## src/rtl/lpc_sniffer_pkg.sv

```systemverilog
// Shared types and constants for the LPC sniffer capture path.
package lpc_sniffer_pkg;

  typedef enum logic [2:0] {
    IDLE,
    FETCH,
    LOAD,
    SEND,
    DONE
  } drain_state_t;

  localparam int REC_BYTES_DEFAULT = 6;
  localparam int GUARD_DEFAULT     = 3;

  // 0-9 -> '0'-'9', 10-15 -> 'A'-'F'
  function automatic logic [7:0] hex_ascii(input logic [3:0] nib);
    return (nib < 4'd10) ? (8'h30 + {4'h0, nib}) : (8'h37 + {4'h0, nib});
  endfunction

endpackage

```

## src/rtl/ringbuffer_drain_if.sv

```systemverilog
// Drain-side bundle: ring-buffer pointer/RAM read port plus transmitter byte stream.
interface ringbuffer_drain_if #(
  parameter int BITS      = 5,
  parameter int REC_BYTES = 6
);
  logic                   empty;
  logic [BITS-1:0]        read_addr;
  logic [BITS-1:0]        mem_addr;
  logic                   mem_rd;
  logic [8*REC_BYTES-1:0] mem_data;
  logic                   read_done;
  logic [7:0]             tx_data;
  logic                   tx_valid;
  logic                   tx_ready;

  modport master (
    input  empty, read_addr, mem_data, tx_ready,
    output mem_addr, mem_rd, read_done, tx_data, tx_valid
  );

  modport slave (
    output empty, read_addr, mem_data, tx_ready,
    input  mem_addr, mem_rd, read_done, tx_data, tx_valid
  );
endinterface

```

## src/rtl/sync2.sv

```systemverilog
// Two-flop synchronizer for a single asynchronous flag; reset value is a parameter.
// Latency 2 clk; no backpressure.
module sync2 #(
  parameter logic RESET_VAL = 1'b0
) (
  input  logic clk,
  input  logic reset,
  input  logic d,
  output logic q
);
  logic meta;

  always_ff @(posedge clk or negedge reset) begin
    if (!reset) begin
      meta <= RESET_VAL;
      q    <= RESET_VAL;
    end else begin
      meta <= d;
      q    <= meta;
    end
  end
endmodule

```

## src/rtl/ringbuffer_drain.sv

```systemverilog
// Ring-buffer drain: fetch one record, stream it MSB-first (ASCII hex + CRLF under RINGBUFFER_DRAIN_HEX_EN).
// First tx_valid 3 clk after non-empty seen; tx_data/tx_valid held while tx_ready low.
module ringbuffer_drain
  import lpc_sniffer_pkg::*;
#(
  parameter int BITS      = 5,
  parameter int REC_BYTES = REC_BYTES_DEFAULT,
  parameter int GUARD     = GUARD_DEFAULT
) (
  input logic              clk,
  input logic              reset,
  ringbuffer_drain_if.master bus
);
`ifdef RINGBUFFER_DRAIN_HEX_EN
  localparam int NXFER = 2*REC_BYTES + 2;
`else
  localparam int NXFER = REC_BYTES;
`endif
  localparam int CW = $clog2(NXFER + 1);
  localparam int GW = $clog2(GUARD + 2);
  localparam int RW = 8*REC_BYTES;
  localparam logic [CW-1:0] LAST = CW'(NXFER - 1);

  drain_state_t    state, state_nxt;
  logic            empty_s;
  logic [BITS-1:0] mem_addr_q;
  logic [RW-1:0]   shreg;
  logic [CW-1:0]   cnt;
  logic [GW-1:0]   guard;
  logic            xfer;
  logic [7:0]      cur_byte;

  sync2 #(.RESET_VAL(1'b1)) u_empty_sync (
    .clk   (clk),
    .reset (reset),
    .d     (bus.empty),
    .q     (empty_s)
  );

  assign xfer = (state == SEND) && bus.tx_ready;

  always_comb begin
    state_nxt = state;
    unique case (state)
      IDLE:    if (guard == '0 && !empty_s) state_nxt = FETCH;
      FETCH:   state_nxt = LOAD;
      LOAD:    state_nxt = SEND;
      SEND:    if (xfer && cnt == LAST) state_nxt = DONE;
      DONE:    state_nxt = IDLE;
      default: state_nxt = IDLE;
    endcase
  end

  always_ff @(posedge clk or negedge reset) begin
    if (!reset) begin
      state      <= IDLE;
      mem_addr_q <= '0;
      shreg      <= '0;
      cnt        <= '0;
      guard      <= '0;
    end else begin
      state <= state_nxt;
      if (state == IDLE) mem_addr_q <= bus.read_addr;
      // Guard masks the stale empty flag until the pointer update has crossed the synchronizer.
      if (state == DONE)     guard <= GW'(GUARD);
      else if (guard != '0)  guard <= guard - GW'(1);
      if (state == LOAD) begin
        shreg <= bus.mem_data;
        cnt   <= '0;
      end else if (xfer) begin
        cnt <= cnt + CW'(1);
`ifdef RINGBUFFER_DRAIN_HEX_EN
        if (cnt[0]) shreg <= shreg << 8;
`else
        shreg <= shreg << 8;
`endif
      end
    end
  end

`ifdef RINGBUFFER_DRAIN_HEX_EN
  // Even counts carry the high nibble; the last two transfers are CR, LF.
  always_comb begin
    if (cnt >= CW'(2*REC_BYTES)) cur_byte = cnt[0] ? 8'h0A : 8'h0D;
    else cur_byte = hex_ascii(cnt[0] ? shreg[RW-5 -: 4] : shreg[RW-1 -: 4]);
  end
`else
  assign cur_byte = shreg[RW-1 -: 8];
`endif

  assign bus.mem_addr  = mem_addr_q;
  assign bus.mem_rd    = (state == FETCH);
  assign bus.read_done = (state == DONE);
  assign bus.tx_valid  = (state == SEND);
  assign bus.tx_data   = (state == SEND) ? cur_byte : 8'h00;

endmodule

```

## src/flat_wrapper.sv

```systemverilog
// flat-port wrapper written by rule: the top's interface ports become plain ports
module ringbuffer_drain_flat import lpc_sniffer_pkg::*;
#(
  parameter int BITS      = 5,
  parameter int REC_BYTES = REC_BYTES_DEFAULT,
  parameter int GUARD     = GUARD_DEFAULT
)
  (clk, reset, bus_empty, bus_read_addr, bus_mem_data, bus_tx_ready, bus_mem_addr, bus_mem_rd, bus_read_done, bus_tx_data, bus_tx_valid);
  ringbuffer_drain_if #(.BITS(BITS), .REC_BYTES(REC_BYTES)) bus_i ();
  input logic clk;
  input logic reset;
  input wire logic [$bits(bus_i.empty)-1:0] bus_empty;
  input wire logic [$bits(bus_i.read_addr)-1:0] bus_read_addr;
  input wire logic [$bits(bus_i.mem_data)-1:0] bus_mem_data;
  input wire logic [$bits(bus_i.tx_ready)-1:0] bus_tx_ready;
  output wire logic [$bits(bus_i.mem_addr)-1:0] bus_mem_addr;
  output wire logic [$bits(bus_i.mem_rd)-1:0] bus_mem_rd;
  output wire logic [$bits(bus_i.read_done)-1:0] bus_read_done;
  output wire logic [$bits(bus_i.tx_data)-1:0] bus_tx_data;
  output wire logic [$bits(bus_i.tx_valid)-1:0] bus_tx_valid;
  assign bus_i.empty = bus_empty;
  assign bus_i.read_addr = bus_read_addr;
  assign bus_i.mem_data = bus_mem_data;
  assign bus_i.tx_ready = bus_tx_ready;
  assign bus_mem_addr = bus_i.mem_addr;
  assign bus_mem_rd = bus_i.mem_rd;
  assign bus_read_done = bus_i.read_done;
  assign bus_tx_data = bus_i.tx_data;
  assign bus_tx_valid = bus_i.tx_valid;
  ringbuffer_drain #(.BITS(BITS), .REC_BYTES(REC_BYTES), .GUARD(GUARD)) u_core (.clk(clk), .reset(reset), .bus(bus_i));
endmodule
```

## config.mk

```make
export PLATFORM = ihp-sg13g2
export DESIGN_NAME = ringbuffer_drain_flat
export DESIGN_NICKNAME = d
export VERILOG_FILES = /design/src/rtl/lpc_sniffer_pkg.sv /design/src/rtl/ringbuffer_drain_if.sv /design/src/rtl/sync2.sv /design/src/rtl/ringbuffer_drain.sv /design/src/flat_wrapper.sv
export SDC_FILE = /design/constraint.sdc
export NUM_CORES = 1
export LEC_CHECK = 0
export BUFFER_PORTS_ARGS = -buffer_cell sg13g2_buf_1
export CORE_MARGIN = 20
export CORE_UTILIZATION = 50
export CTS_CLUSTER_SIZE = 5
export DETAILED_ROUTE_END_ITERATION = 7
export PLACE_DENSITY = 0.77
export SYNTH_ARGS = -nofsm -noshare
export SYNTH_HDL_FRONTEND = slang
export SYNTH_HIERARCHICAL = 1
export SYNTH_SLANG_ARGS = --single-unit
```

## constraint.sdc

```tcl
create_clock -name clk -period 0.84 [get_ports clk]
set_input_delay 0.168 -clock clk [delete_from_list [all_inputs] [get_ports clk]]
set_output_delay 0.168 -clock clk [all_outputs]
set_load 0.01 [all_outputs]
```

==> impl_results.md, run 1 <==
* DIE HEIGHT at 148.7 um
* Pins over their fanout limit at 1
* Dpl hpwl at 9574 um
* Area leader, netlist: dfrbpq_1
* Avg Inst Size Synth at 17.39 um^2
* Worst path cell trace: nand3b_1, inv_2, buf_8, and2_1, buf_2
* Hold Vio Cnt, Final at 0
* Peak VDD IR at 17.02 mV
* N_diodes at 0
* Vias per cell at 6.106
* Gp weighted congestion at 0.5168
* R2R Path Start: u_core/state[2]
* Metal4 routed WL at 606 um
* First-pass GRT wire length at 19610 um
* Fin nets at 561
* Initial Util at 0.5149
* Grt ovf at 0
* Least-Margin Pin Slew at 0.1898 ns
* RSZ-0062 raised after global routing: true
* Vias in the first global route at 3134
* Power Total at 13600 uW
* # DRC at 0
* Via count at 3157
* CP max FO at 8
* Final slew viol count at 0
* Post-Syn Instances at 340
* Status: finished with violations
* Worst Setup SP: u_core/state[0]
* Worst hold path class: in -> reg
* Metal2 WL at 7028 um
* DR iter-0 viols at 312
* Final Util at 0.7078
* Cells on worst reg2reg path at 7
* CTS Root Buffer Type: buf_4
* Normalized max-slew margin at 0.9243
* Final period util at 1.339
* Initial antenna violation count at 0
* Share of cells above drive strength 1 at 0.2302
* Final setup fails at 61
* Metal3 routed WL at 5359 um
* Pin count of the biggest net entering global routing at 17
* LEAKAGE at 0.2861 uW
* # port buffers at 72
* Synthesis warning total at 5
* Die width at 148.7 um
* CTS sink cnt at 64
* Reg2reg setup slack at -0.13 ns
* Startpoint Class: register
* Worst Setup EP: bus_tx_data[5]
* Commonest non-fill, non-tap cells in the layout: buf_1 (101), nand3_1 (85), dfrbpq_1 (61), buf_8 (49), o21ai_1 (48)
* Failing checks: max-fanout violations, negative setup slack
* Worst Slack Setup Final at -0.2844 ns
* Pwr dens at 1674 nW/um^2
* Clock Latency Late Sink at 0.33 ns
* Die area at 22120 um^2
* Post-synthesis cell type count at 31
* Crit-path slowest cell: dfrbpq_2
* Sequential area share after synthesis at 0.5304
* Max frequency at 0.8894 GHz
* #FFs+latches synth at 64
* Clock tree buffer depth at 2
* Worst endpoint required time at 0.67 ns
* Fin crit period at 1.124 ns
* First-pass detailed-route iteration total at 4
* Synth area leaders: dfrbpq_1 (53%), nand3_1 (13%), o21ai_1 (7.4%)
* Worst EP arrival at 0.96 ns
* Slowest cell delay on critical path at 0.20 ns
* Max cap viols at 0
* N_taps at 0
* Drt wl/cell at 25.13 um
* Post-Syn Nets at 397
* Core outline area at 11480 um^2
* Final WL at 12990 um
* H-Tree Depth at 4
* R2R Path End: u_core/shreg[25]
* Crit end category: primary output
* Syn Std Cell Area at 5911 um^2
* Clk slew on worst S/H paths at 0.03 ns
* Setup_tns at -6.827 ns
* CTS buffer count at 17
* FP Rows at 28
* Final ANT Viol Nets at 0
* Final setup skew at 0.002950 ns
* Area Overhead vs Synth at 37.48%
* Gr usage total at 0.07958
* Critical path type: reg -> out
* CTS tree: built
* Top sig layer: Metal4
* Most common cell after layout, fill and taps aside: buf_1
* Post-synth top area share at 0.5304
* Io pins at 73
[per-stage QoR]
stage | cells | worst slack, ns | hold WS [ns] | area [um^2]
5_1_grt | 517 | -0.3623 | 0.004351 | 8127
3_3_place_gp | 461 | -0.06198 | 0.1845 | 7022
4_1_cts | 512 | -0.2957 | 0.004629 | 7860
3_5_place_dp | 461 | -0.08506 | 0.1842 | 7022
6_report | 517 | -0.2844 | 0.02406 | 8127
2_1_floorplan | 340 | 0.005307 | 0.1836 | 5922
[registers in the layout, indices dropped and copies added, names as in the netlist]
name and flops:
u_core/u_empty_sync/q 1, u_core/cnt 3, u_core/bus.mem_addr 5, u_core/state 3, u_core/u_empty_sync/meta 1, u_core/guard 3
u_core/shreg 48
[report_power, final]
group	internal, uW	total [uW]	switching (uW)
Combinational	2660	4980	2320
Clock	1630	2530	894
Sequential	5690	6100	406
Total	9990	13600	3620
[Yosys cell counts]
library cell  number
and2_1            10
or2_1              1
inv_2              3
buf_16             1
mux2_1             6
a22oi_1            3
a21oi_1            8
nor4_1             1
or2_2              1
o21ai_1           48
buf_4              7
buf_2             16
inv_1              6
nor2_1             4
nand3_1           85
dfrbpq_1          64
buf_1              8
nand2_1            6
nand2b_2           1
nor3_1             6
a221oi_1           1
nor2b_2            1
nor3_2             1
nand2b_1           1
buf_8              6
or3_1              1
nand4_1           38
nand3b_1           1
nor2_2             1
nor2b_1            2
a21o_1             2
[kinds of logic after synthesis]
logic type             Yosys count  synth area share
AO/OA/AOI/OAI                   62           0.09820
buffers and inverters           47           0.09239
flip-flops                      64            0.5304
multiplexers                     6           0.01842
AND/OR/NAND/NOR                161            0.2606
[cell type report]
cell class | count | area, um^2
inverters | 9 | 67.13
clock buffers | 32 | 500.8
flip-flops and latches | 64 | 3141
fillers | 488 | 3355
repair buffers | 183 | 2161
multi-input cells | 229 | 2257
[layer usage]
metal / up-vias / track usage
Metal5: - / 0
Metal4: 0 / 0.001061
Metal3: 90 / 0.1209
Metal2: 1426 / 0.2070
Metal1: 1641 / -
[worst min-delay path by stage]
stage / start / end / slack, ns / cells past startpoint
finish: bus_mem_data[4] / u_core/shreg[4] / 0.02 / 3
detailed placement: u_core/u_empty_sync/meta / u_core/u_empty_sync/q / 0.18 / 0
CTS: bus_mem_data[3] / u_core/shreg[3] / 0.005 / 3
global placement: u_core/u_empty_sync/meta / u_core/u_empty_sync/q / 0.18 / 0
floorplan: u_core/u_empty_sync/meta / u_core/u_empty_sync/q / 0.18 / 0
global route: bus_mem_data[43] / u_core/shreg[43] / 0.004 / 3
[worst max-delay path: cells and delay by family, from the launching register on]
kind | cells | cell delay, ns
buffers and inverters | 3 | 0.22
flip-flops | 1 | 0.20
AND/OR/NAND/NOR | 2 | 0.20
[repair_timing]
action,in CTS,in global routing
endpoints found under the setup margin,61,73
gates resized for setup,35,26
hold buffers,5,7
hold endpoints to repair,5,7
setup buffers,16,3
pin swaps,43,37
gates cloned,0,0
Note: power is estimated with default switching activity, not from simulation.
==> run 2, diff against run 1 <==
--- a/config.mk
+++ b/config.mk
@@ -10,6 +10,7 @@
 export CORE_UTILIZATION = 50
 export CTS_CLUSTER_SIZE = 5
 export DETAILED_ROUTE_END_ITERATION = 7
+export HOLD_SLACK_MARGIN = 0.02
 export PLACE_DENSITY = 0.77
 export SYNTH_ARGS = -nofsm -noshare
 export SYNTH_HDL_FRONTEND = slang
==> constraint.sdc (replaced) <==
create_clock -name clk -period 0.84 [get_ports clk]
set_input_delay 0 -clock clk [delete_from_list [all_inputs] [get_ports clk]]
set_output_delay 0 -clock clk [all_outputs]
set_load 0.01 [all_outputs]
==> run 2 against run 1 <==
The flow still finishes with violations (max-fanout violations, negative setup slack). Cell count up 9.5%. Count of clock-buffer cells in the layout stayed put. Core utilization is 6.3 points higher. Worst hold slack gained 0.040 ns. Critical path depth increased by 3. Clock skew is essentially flat. Design area grew 8.9%. Critical path type is now reg -> reg. Critical endpoint is now u_core/shreg[24].
==> impl_results.md, run 2 (synthesis gave the netlist of run 1 again) <==
* Pwr dens at 1571 nW/um^2 (was 1674 nW/um^2)
* DIE HEIGHT at 148.7 um (unchanged)
* Setup_tns at -14.28 ns (was -6.827 ns)
* N_taps at 0 (unchanged)
* Most common cell after layout, fill and taps aside: buf_1 (unchanged)
* Post-placement cell count at 463 (was 461)
* Final setup skew at 0.003097 ns (was 0.002950 ns)
* Clk pwr share at 0.181 (was 0.186)
* Pins over their fanout limit at 1 (unchanged)
* Max cap viols at 0 (unchanged)
* Commonest non-fill, non-tap cells in the layout: buf_1 (116), nand3_1 (85), dfrbpq_1 (62), dlygate4sd3_1 (55), buf_8 (49) (was buf_1 (101), nand3_1 (85), dfrbpq_1 (61), buf_8 (49), o21ai_1 (48))
* Grt ovf at 0 (unchanged)
* Worst endpoint required time at 1.04 ns (was 0.67 ns)
* Final setup fails at 73 (was 61)
* Fin nets at 610 (was 561)
* # DRC at 0 (unchanged)
* Largest Register: u_core/shreg (unchanged)
* Flop pwr share at 0.438 (was 0.448)
* Final Non-Filler Cells at 566 (was 517)
* Internal power at 10140 uW (was 9988 uW)
* DR iter-0 viols at 250 (was 312)
* LEAKAGE at 0.2608 uW (was 0.2861 uW)
* Fin crit period at 1.111 ns (was 1.124 ns)
* Pin count of the biggest net entering global routing at 17 (unchanged)
* R2R Path Start: u_core/state[1] (was u_core/state[2])
* Initial antenna violation count at 0 (unchanged)
* Final slew viol count at 0 (unchanged)
* CTS Root Buffer Type: buf_4 (unchanged)
* CTS tree: built (unchanged)
* FP Rows at 28 (unchanged)
* Status: finished with violations (unchanged)
* Final WL at 14890 um (was 12990 um)
* Worst Setup SP: u_core/state[1] (was u_core/state[0])
* Failing checks: max-fanout violations, negative setup slack (unchanged)
* Initial Util at 0.5149 (unchanged)
* Worst EP arrival at 1.31 ns (was 0.96 ns)
* Final ANT Viol Nets at 0 (unchanged)
* Vias in the first global route at 3453 (was 3134)
* Metal4 routed WL at 914 um (was 606 um)
* Vias per cell at 6.194 (was 6.106)
* Normalized max-slew margin at 0.9095 (was 0.9243)
* H-Tree Depth at 4 (unchanged)
* Metal2 WL at 8311 um (was 7028 um)
* Die area at 22120 um^2 (unchanged)
* Gr usage total at 0.09069 (was 0.07958)
* Critical path type: reg -> reg (was reg -> out)
* Clk slew on worst S/H paths at 0.03 ns (about the same)
* Io pins at 73 (unchanged)
* Max frequency at 0.9000 GHz (was 0.8894 GHz)
* Hold wc startpoint: bus_tx_ready (was bus_mem_data[4])
* Dpl hpwl at 9736 um (was 9574 um)
* CTS buffer count at 17 (unchanged)
* # port buffers at 72 (unchanged)
* Max reg flops at 48 (unchanged)
* Net switching power at 3766 uW (was 3615 uW)
* Via count at 3506 (was 3157)
* CTS sink cnt at 64 (unchanged)
* Comb power frac at 0.381 (was 0.366)
* Crit end category: register (was primary output)
* Hold Vio Cnt, Final at 0 (unchanged)
* Top sig layer: Metal4 (unchanged)
* Gp weighted congestion at 0.5205 (was 0.5168)
* Clock Latency Late Sink at 0.33 ns (about the same)
* Startpoint Class: register (unchanged)
* Worst hold path class: in -> reg (unchanged)
* Peak VDD IR at 20.27 mV (was 17.02 mV)
* Final period util at 1.323 (was 1.339)
* N_diodes at 0 (unchanged)
* Share of cells above drive strength 1 at 0.1943 (was 0.2302)
* Metal3 routed WL at 5667 um (was 5359 um)
* Die width at 148.7 um (unchanged)
* RSZ-0062 raised after global routing: true (unchanged)
* Least-Margin Pin Slew at 0.2268 ns (was 0.1898 ns)
* Sw frac at 0.2709 (was 0.2658)
* Core outline area at 11480 um^2 (unchanged)
* First-pass GRT wire length at 22510 um (was 19610 um)
* Worst Slack Setup Final at -0.2711 ns (was -0.2844 ns)
* Clock tree buffer depth at 2 (unchanged)
* Power Total at 13900 uW (was 13600 uW)
* Drt wl/cell at 26.31 um (was 25.13 um)
* CP max FO at 8 (unchanged)
* First-pass detailed-route iteration total at 4 (unchanged)
* Area Overhead vs Synth at 49.69% (was 37.48%)
## run 2: repair_timing
action	4_1_cts	5_1_grt
setup endpoints to repair	69	73
hold buffers	55	0
setup buffers	21	5
hold endpoints to repair	58	0
gates resized for setup	43	24
pin swaps	9	30
## run 2: final cells by class
type                    instances  area (um^2)
clock buffers                  32        500.8
fillers                       430         2633
inverters                       9        59.88
multi-input cells             229         2264
flip-flops and latches         64         3139
repair buffers                232         2885
## run 2: critical path, cell delays in order, from the launching register on
cell	delay, ns
dfrbpq_2	0.20
buf_8	0.07
buf_1	0.09
buf_8	0.09
nand2b_2	0.09
buf_8	0.11
buf_4	0.10
o21ai_1	0.12
nand3_1	0.10
## run 2: layer usage
| metal | up-vias | GRT usage |
|---|---|---|
| Metal3 | 174 | 0.1207 |
| Metal5 | - | 0 |
| Metal4 | 0 | 0.002758 |
| Metal2 | 1594 | 0.2569 |
| Metal1 | 1738 | - |
## run 2: power groups by stage
stage / registers, uW / clock network (uW) / logic (uW)
detailed placement: 6110 / 0 / 3990
global placement: 6080 / 0 / 3850
finish: 6090 / 2510 / 5300
floorplan: 6010 / 0 / 2510
CTS: 6070 / 2540 / 4780
global route: 6150 / 2670 / 5690
## run 2: final timing paths
| check | end | slack, ns | cells after the start |
|---|---|---|---|
| setup / recovery | u_core/shreg[24] | -0.27 | 8 |
| hold / removal | u_core/cnt[2] | 0.06 | 4 |
| setup reg to reg | u_core/shreg[24] | -0.27 | 8 |
| hold reg to reg | u_core/u_empty_sync/q | 0.19 | 0 |
| max in group asynchronous | u_core/shreg[45] | 0.24 | 4 |
| min in group asynchronous | u_core/u_empty_sync/meta | 0.31 | 3 |
## run 2: per-stage QoR
stage               hold WS, ns  setup WS, ns  utilization  instance area [um^2]
CTS                     0.02690       -0.2274       0.7543                  8660
detailed placement       0.1196      -0.08092       0.6043                  6938
floorplan               0.04777      0.005307            -                  5922
global route            0.07881       -0.3382       0.7707                  8849
global placement         0.1171      -0.03534       0.6043                  6938
finish                  0.06443       -0.2711       0.7707                  8849
==> run 3, diff against run 2 <==
--- a/config.mk
+++ b/config.mk
@@ -5,7 +5,7 @@
 export SDC_FILE = /design/constraint.sdc
 export NUM_CORES = 1
 export LEC_CHECK = 0
-export BUFFER_PORTS_ARGS = -buffer_cell sg13g2_buf_1
+export BUFFER_PORTS_ARGS = -buffer_cell sg13g2_buf_2
 export CORE_MARGIN = 20
 export CORE_UTILIZATION = 50
 export CTS_CLUSTER_SIZE = 5
==> run 3 against run 2 <==
Largest cell class is now buffers. Power rose by 6.8%. Combinational power up 16%. Clock skew is 0.0028 ns higher. Worst hold slack gained 0.065 ns. The run still ends with max-fanout violations, negative setup slack unresolved. Worst setup slack improved by 0.050 ns. Sequential power about the same. Sequential share of layout area down 1.9 points. Clock power increased by 3%. Critical endpoint is now bus_mem_rd. Global-route usage up 0.66 points.
==> impl_results.md, run 3 (synthesis gave the netlist of run 1 again) <==
* Crit end category: primary output (was register)
* DR iter-0 viols at 344 (was 250)
* Cells on worst reg2reg path at 8 (unchanged)
* Max frequency at 0.9424 GHz (was 0.9000 GHz)
* Fin crit period at 1.061 ns (was 1.111 ns)
* Pin count of the biggest net entering global routing at 17 (unchanged)
* Failing checks: max-fanout violations, negative setup slack (unchanged)
* Crit-path slowest cell: dfrbpq_2 (unchanged)
* Hold wc startpoint: bus_empty (was bus_tx_ready)
* Final Non-Filler Cells at 568 (was 566)
* Worst EP arrival at 1.06 ns (was 1.31 ns)
* H-Tree Depth at 4 (unchanged)
* Least-Margin Pin Slew at 0.2279 ns (was 0.2268 ns)
* Initial Util at 0.5149 (unchanged)
* First-pass GRT wire length at 23940 um (was 22510 um)
* WP buf/inv at 6 (was 5)
* Startpoint Class: register (unchanged)
* # port buffers at 72 (unchanged)
* Clk slew on worst S/H paths at 0.03 ns (about the same)
* Final setup skew at 0.005869 ns (was 0.003097 ns)
* CTS Root Buffer Type: buf_4 (unchanged)
* N_diodes at 0 (unchanged)
* First-pass detailed-route iteration total at 4 (unchanged)
* FP Rows at 28 (unchanged)
* R2R Path Start: u_core/state[2] (was u_core/state[1])
* Clock Latency Late Sink at 0.34 ns (was 0.33 ns)
* Gp weighted congestion at 0.5185 (was 0.5205)
* Worst endpoint required time at 0.84 ns (was 1.04 ns)
* Worst hold path class: in -> reg (unchanged)
* Final ANT Viol Nets at 0 (unchanged)
* LEAKAGE at 0.2494 uW (was 0.2608 uW)
* Io pins at 73 (unchanged)
* Initial antenna violation count at 0 (unchanged)
* Final Util at 0.8153 (was 0.7707)
* CTS sink cnt at 64 (unchanged)
* Setup_tns at -7.172 ns (was -14.28 ns)
* Most common cell on crit path: buf_8 (unchanged)
* Slowest cell delay on critical path at 0.21 ns (was 0.20 ns)
* DIE HEIGHT at 148.7 um (unchanged)
* Vias in the first global route at 3551 (was 3453)
* Commonest non-fill, non-tap cells in the layout: buf_2 (99), nand3_1 (85), dfrbpq_1 (61), buf_8 (56), dlygate4sd3_1 (56) (was buf_1 (116), nand3_1 (85), dfrbpq_1 (62), dlygate4sd3_1 (55), buf_8 (49))
* Status: finished with violations (unchanged)
* Fin nets at 612 (was 610)
* Metal2 WL at 8981 um (was 8311 um)
* Post-placement cell count at 461 (was 463)
* R2R Path End: u_core/shreg[12] (was u_core/shreg[24])
* CP max FO at 5 (was 8)
* Reg2reg setup slack at -0.16 ns (was -0.27 ns)
* Die area at 22120 um^2 (unchanged)
* Clock tree buffer depth at 2 (unchanged)
* Pre-CTS WS at -0.2034 ns (was -0.08092 ns)
* Most common cell after layout, fill and taps aside: buf_2 (was buf_1)
* Metal3 routed WL at 6159 um (was 5667 um)
* Via count at 3675 (was 3506)
* CTS buffer count at 17 (unchanged)
* Max reg flops at 48 (unchanged)
* N_taps at 0 (unchanged)
* CTS tree: built (unchanged)
* Largest Register: u_core/shreg (unchanged)
* Critical path type: reg -> out (was reg -> reg)
* Die width at 148.7 um (unchanged)
* Share of cells above drive strength 1 at 0.3327 (was 0.1943)
* Area Overhead vs Synth at 58.35% (was 49.69%)
* Grt ovf at 0 (unchanged)
* Metal4 routed WL at 1129 um (was 914 um)
* Normalized max-slew margin at 0.9091 (was 0.9095)
* Min-Delay Path Depth at 3 (was 4)
* Worst Slack Setup Final at -0.2211 ns (was -0.2711 ns)
* Gr usage total at 0.09725 (was 0.09069)
* Pwr dens at 1587 nW/um^2 (was 1571 nW/um^2)
* RSZ-0062 raised after global routing: true (unchanged)
* Final setup fails at 68 (was 73)
* Hold endpoint: u_core/u_empty_sync/meta (was u_core/cnt[2])
* Delay-heaviest family, CP: buffers and inverters (unchanged)
* Final period util at 1.263 (was 1.323)
* Final WL at 16280 um (was 14890 um)
* Final slew viol count at 0 (unchanged)
* Pins over their fanout limit at 1 (unchanged)
* # DRC at 0 (unchanged)
* Vias per cell at 6.470 (was 6.194)
* Dpl hpwl at 9824 um (was 9736 um)
* Worst path cell trace: buf_2, buf_8, inv_4, buf_8, buf_8, nor3_2, buf_2 (was buf_8, buf_1, buf_8, nand2b_2, buf_8, buf_4, o21ai_1, nand3_1)
* Core outline area at 11480 um^2 (unchanged)
* Max cap viols at 0 (unchanged)
* Peak VDD IR at 13.25 mV (was 20.27 mV)
* Hold Vio Cnt, Final at 0 (unchanged)
* Drt wl/cell at 28.67 um (was 26.31 um)
* Top sig layer: Metal5 (was Metal4)
run 3: cell types whose count changed in the layout (fill, tap and decap cells not counted), moves of 5 or more:
cell    before  now
buf_1      116   42
buf_2       33   99
buf_16       1    8
buf_8       49   56
buf_4       10    5
run 3: worst max path at each step:
stage,from,cells past startpoint,to
after floorplan,u_core/state[2],4,u_core/cnt[0]
after global placement,u_core/state[0],4,u_core/shreg[4]
after detailed placement,u_core/state[1],6,u_core/shreg[43]
after CTS,u_core/state[0],6,bus_mem_rd
after global routing,u_core/state[2],6,bus_tx_data[4]
final,u_core/state[0],7,bus_mem_rd
run 3: cell type report:
cell class                 count  area, um^2
inverter                       9       63.50
sequential                    64        3141
clock buffer                  32       500.8
fill                         363        2121
timing repair buffer         234        3373
multi-input combinational    229        2283
run 3: worst reg2reg max path: cells and delay by family, from the launching register on:
| kind | cells | stage delay, ns |
|---|---|---|
| buffers and inverters | 5 | 0.40 |
| DFF | 1 | 0.20 |
| and+or+nand+nor | 3 | 0.28 |
run 3: layer usage:
layer,up-vias,GRT usage
Metal1,1749,-
Metal2,1733,0.2802
Metal4,4,0.006364
Metal3,189,0.1233
Metal5,-,0
run 3: where the power goes:
part,total [uW],internal (uW),switching (uW)
combinational,6150,3480,2670
clock,2580,1640,948
sequential,6120,5690,429
total,14900,10800,4050
run 3: per-stage QoR:
| step | power [uW] | hold slack, ns | cell area [um^2] |
|---|---|---|---|
| floorplan | 8522 | 0.04777 | 5922 |
| global placement | 10050 | 0.1111 | 7042 |
| detailed placement | 10230 | 0.1104 | 7049 |
| CTS | 14130 | 0.1210 | 9110 |
| global route | 15460 | 0.09685 | 9360 |
| finish | 14850 | 0.1290 | 9360 |
run 3: timing repair:
action,CTS,global route
endpoints found under the hold margin,57,0
resized for setup,62,28
setup buffers,13,7
hold buffers,56,0
endpoints found under the setup margin,63,70
pin swaps,63,30
